--- config.mk ---
export PLATFORM = asap7
export DESIGN_NAME = rca_4bit
export DESIGN_NICKNAME = d
export VERILOG_FILES = /design/src/rtl/rca_4bit.sv
export SDC_FILE = /design/constraint.sdc
export NUM_CORES = 1
export LEC_CHECK = 0
export BUFFER_PORTS_ARGS = -buffer_cell BUFx2_ASAP7_75t_R
export CORE_AREA = 1 1 5.1 5.3
export CORNER = TC
export CTS_CLUSTER_DIAMETER = 8
export DETAILED_ROUTE_END_ITERATION = 10
export DIE_AREA = 0 0 6.1 6.3
export SLEW_MARGIN = 20
export SYNTH_ARGS = -nofsm -noshare
export SYNTH_HDL_FRONTEND = slang
export SYNTH_SLANG_ARGS = --single-unit
--- constraint.sdc ---
# times in ps, capacitances in fF
create_clock -name clk -period 259 [get_ports clk]
set_input_delay 51.8 -clock clk [delete_from_list [all_inputs] [get_ports clk]]
set_output_delay 51.8 -clock clk [all_outputs]
set_load 1 [all_outputs]
--- src/rtl/rca_4bit.sv ---
// 4-bit ripple-carry adder: four chained full-adder cells feeding a registered
// {c_out, sum} stage with synchronous active-low reset.

module rca_fa_cell (
    input  logic a,
    input  logic b,
    input  logic c_i,
    output logic s,
    output logic c_o
);
    logic p;

    // p is the propagate term, shared by the sum and carry equations.
    assign p   = a ^ b;
    assign s   = p ^ c_i;
    assign c_o = (a & b) | (c_i & p);
endmodule

module rca_4bit (
    input  logic       clk,
    input  logic       rst_n,
    input  logic [3:0] x,
    input  logic [3:0] y,
    input  logic       c_in,
    output logic [3:0] sum,
    output logic       c_out
);
    logic [4:0] carry;
    logic [3:0] sum_core;

    assign carry[0] = c_in;

    // Carry ripples bit 0 -> bit 3; carry[4] is the core carry-out.
    for (genvar i = 0; i < 4; i++) begin : g_cell
        rca_fa_cell u_fa (
            .a   (x[i]),
            .b   (y[i]),
            .c_i (carry[i]),
            .s   (sum_core[i]),
            .c_o (carry[i+1])
        );
    end

    always_ff @(posedge clk) begin
        if (!rst_n) begin
            sum   <= 4'h0;
            c_out <= 1'b0;
        end else begin
            sum   <= sum_core;
            c_out <= carry[4];
        end
    end
endmodule

[After elaboration in Yosys (flattened, before gate mapping)]
Cells that the tools add are included.
Storage, ports and cells
  input port bits: 11
  bits in registers: 5
  logic and storage cells: 22
  output and inout bits: 5
Cells by class
  bitwise gates (word level): 20
Operators with widths (count)
  1-bit AND: 8
  1-bit bitwise XOR: 8
  1-bit OR: 4

[Depth between registers and ports, before layout]
  depth after elaboration: 9
  depth in mapped cells: 9

[By module]
From an unflattened synthesis, not the netlist that was laid out.
Unflattened totals
  cell total of the unflattened synthesis: 27
  area total of the unflattened synthesis: 3.514 um2
Modules (own cells, without submodules)
  rca_4bit: instances 1, cells an instance 15, area an instance 2.114 um2, seq. area each 1.458 um2
  rca_fa_cell: instances 4, cells an instance 3, area an instance 0.350 um2, seq. area each 0.000 um2

[Worst setup path before layout]
No wires, ideal clock.
  kind: input port to flip-flop
  start point: input x[0]
  end point: register sum[3]
  setup slack: 9.2 ps
  cell stages on the path: 9
  library setup time: 16.7 ps
  data required time: 242.3 ps
  arrival: 233.1 ps
  path through: FAx1 -> INVx1 -> FAx1 -> INVx1 -> FAx1 -> INVx1 -> FAx1 -> INVx1 -> AND2x2
Between the ends
  word-level cells in the longest chain between the ends: 8
RTL lines
  start, declared: RTL line 22  | input logic [3:0] x,
  1-bit bitwise XOR: RTL line 14  | assign p = a ^ b;
  1-bit AND: RTL line 16  | assign c_o = (a & b) | (c_i & p);
  1-bit OR (*): RTL line 16
  1-bit AND (*): RTL line 16
  1-bit OR (*): RTL line 16
  1-bit AND (*): RTL line 16
  1-bit OR (*): RTL line 16
  1-bit bitwise XOR (*): RTL line 15  | assign s = p ^ c_i;
  end signal, assigned: RTL line 49  | sum <= sum_core;
  end, declared: RTL line 25  | output logic [3:0] sum,
Mark *: on every way between the ends. The rest lies on a longest branch, timed or not.
A chain may end at the register's enable or synchronous reset.

[Worst setup path after layout]
Ends and elaborated chain as after synthesis.

==> impl_metrics.tcl <==
set metrics [dict create \
    synth_area_um2 3.28 \
    ctsRootBufferMaster "BUFx2_ASAP7_75t_R" \
    critical_path_buffer_and_inverter_count 5 \
    overall_die_area_um2 38.4 \
    row_count 15 \
    top_level_ports 16 \
    layout.filler_cells 89 \
    finalCriticalPeriod_ps 240 \
    setup_crit_end_kind "flop" \
    max-clock-path-buffers 2 \
    post_cts_repair_resize_count 0 \
    worst_ep_required_time_ps 282 \
    final-seq-area_um2 1.46 \
    pin_count_of_the_biggest_net_entering_global_routing 6 \
    wire_length_of_the_first_global_routing_pass_um 90 \
    p_leak_uw 0.00354 \
    drv.max_cap_violation_count 0 \
    first_pass_iters 2 \
    min_period_over_period_pct 92.6 \
    cp_slowest_cell "FAx1_ASAP7_75t_R" \
    avgSynthCellArea_um2 0.121 \
    synth_cell_type_count 4 \
    crit_path_max_incr_delay_ps 41 \
    whs_ps 41.8 \
    fin_ws_ps 19.3 \
    powerDensity_nw_per_um2 12300 \
    timing.critical_path.cells "BUFx2 > FAx1 > INVx1 > FAx1 > INVx1 > FAx1 > INVx1 > FAx1 > INVx1 > AND2x2" \
    total_power_uw 68.1 \
    maximum_clock_frequency_mhz 4170 \
    floorplan.die.height_um 6.30 \
    place_congestion 0.466 \
    cell_count_along_the_critical_path 10 \
    crit_fanout 1 \
    yosysWarnings 1 \
    ctsHtreeMaxLevel 1 \
    layout-drive-gt1-share_pct 52.2 \
    initial_utilization_pct 20.0 \
    numPortBuffers 15 \
    antenna_cells_inserted 0 \
    dp_hpwl_um 47.8 \
    via_count_of_the_routed_design 208 \
    vdd.ir_drop.worst_mv 2.20 \
    chipWidth_um 6.10 \
    layout-area-overhead-vs-synth_pct 68.9 \
    clock_sinks 5 \
    postSynthCellCount 27 \
    cp_top_family "adder cells" \
    synth_seq_area_share_pct 44.4 \
    cp.arrival_ps 263 \
    grt_overflow 0 \
    run_status "complete, no violations" \
    core_area_um2 16.4 \
    postSynthNetCount 42 \
    drtAntennaViolNets 0 \
    clock_transition_at_the_register_clock_pins_on_the_worst_setup_and_hold_paths_after_cts_ps 12 \
    holdCritStartpoint "rst_n" \
    setup_violations 0 \
    number_of_global_route_vias_before_repair 254 \
    cts_inserted_buffers 3 \
    tritoncts "built" \
    hold_removal_path_class "primary input to flop" \
    post-cts-setup-buffers 0 \
    holdBufCountCts 0 \
    finalWirelength_um 48 \
    drc 0 \
    hold_depth 2 \
    finalNetCount 62 \
    wire_per_inst_um 0.632 \
    grt_setup_unrepaired "no" \
    maxSlewViolCount 0 \
    avgViaCountPerCell 2.74 \
    drt-initial-drc-count 14 \
    criticalPathCategory "primary input to flop" \
    multi_input_area_um2 1.25 \
    synth.ff_latch_count 5 \
    final_hold_viol_count 0 \
    min_to "sum[1]" \
    startpoint_type "primary input" \
    dp_worst_setup_slack_ps -25.3 \
    global_route.usage.total_pct 2.16 \
    worstMarginPinSlew_ps 37.1 \
    max-slew-margin-rel_pct 88.4 \
]
==> cell families after synthesis <==
| kind of cell | synth area share (%) |
|---|---|
| adder cells (fa/ha/maj) | 24.9 |
| flip-flops | 44.4 |
| buffers and inverters | 17.3 |
| AND/OR/NAND/NOR | 13.3 |
==> state kept, by name, summed over array words and instances (netlist names) <==
name,flops
sum,4
c_out,1
==> how the worst max path moves through the flow <==
stage / start / endpoint / slack (ps)
finish: x[0] / sum[3] / 19
global route: x[0] / sum[3] / 2
CTS: x[0] / sum[3] / 15
detailed placement: x[0] / sum[3] / -25
global placement: x[0] / sum[3] / -25
floorplan: x[0] / sum[3] / 9
==> metal layers <==
| metal | global-route usage (%) | vias up | wire (um) |
|---|---|---|---|
| M1 | - | 97 | - |
| M2 | 3.39 | 82 | 11 |
| M3 | 2.20 | 19 | 15 |
| M4 | 1.49 | 10 | 9 |
| M5 | 4.24 | 0 | 12 |
| M6 | 0 | 0 | 0 |
| M7 | 0 | - | 0 |
==> stage by stage <==
| stage | instance area, um^2 | TNS [ps] | utilization [%] | cells |
|---|---|---|---|---|
| CTS | 5.54 | 0 | 33.8 | 76 |
| global route | 5.54 | 0 | 33.8 | 76 |
| global placement | 5.25 | -25.1 | 32.0 | 72 |
| detailed placement | 5.25 | -25.3 | 32.0 | 72 |
| finish | 5.54 | 0 | 33.8 | 76 |
| floorplan | 3.28 | 0 | - | 27 |
==> cell type report <==
class                      instances  area share [%]
tap                               30            15.8
clock buffer                       4            5.26
multi-input combinational          9            22.6
timing repair buffer              15            19.7
sequential                         5            26.3
inverter                          13            10.3
==> cells in the mapped netlist <==
library cell,number,share of area (%)
INVx1_ASAP7_75t_R,13,17
AND2x2_ASAP7_75t_R,5,13
DFFHQNx1_ASAP7_75t_R,5,44
FAx1_ASAP7_75t_R,4,25
==> report_power, final <==
group | internal [uW] | switching [uW] | total (uW)
combinational | 9.42 | 7.29 | 16.7
clock | 15.4 | 8.81 | 24.2
sequential | 26.5 | 0.631 | 27.2
==> placed cells by master, fill, tap and decap left out <==
| cell | Yosys | layout |
|---|---|---|
| INVx1_ASAP7_75t_R | 13 | 13 |
| DFFHQNx1_ASAP7_75t_R | 5 | 5 |
| BUFx2_ASAP7_75t_R | 0 | 19 |
| FAx1_ASAP7_75t_R | 4 | 4 |
| AND2x2_ASAP7_75t_R | 5 | 5 |
Power figures use the tool's default switching activity.
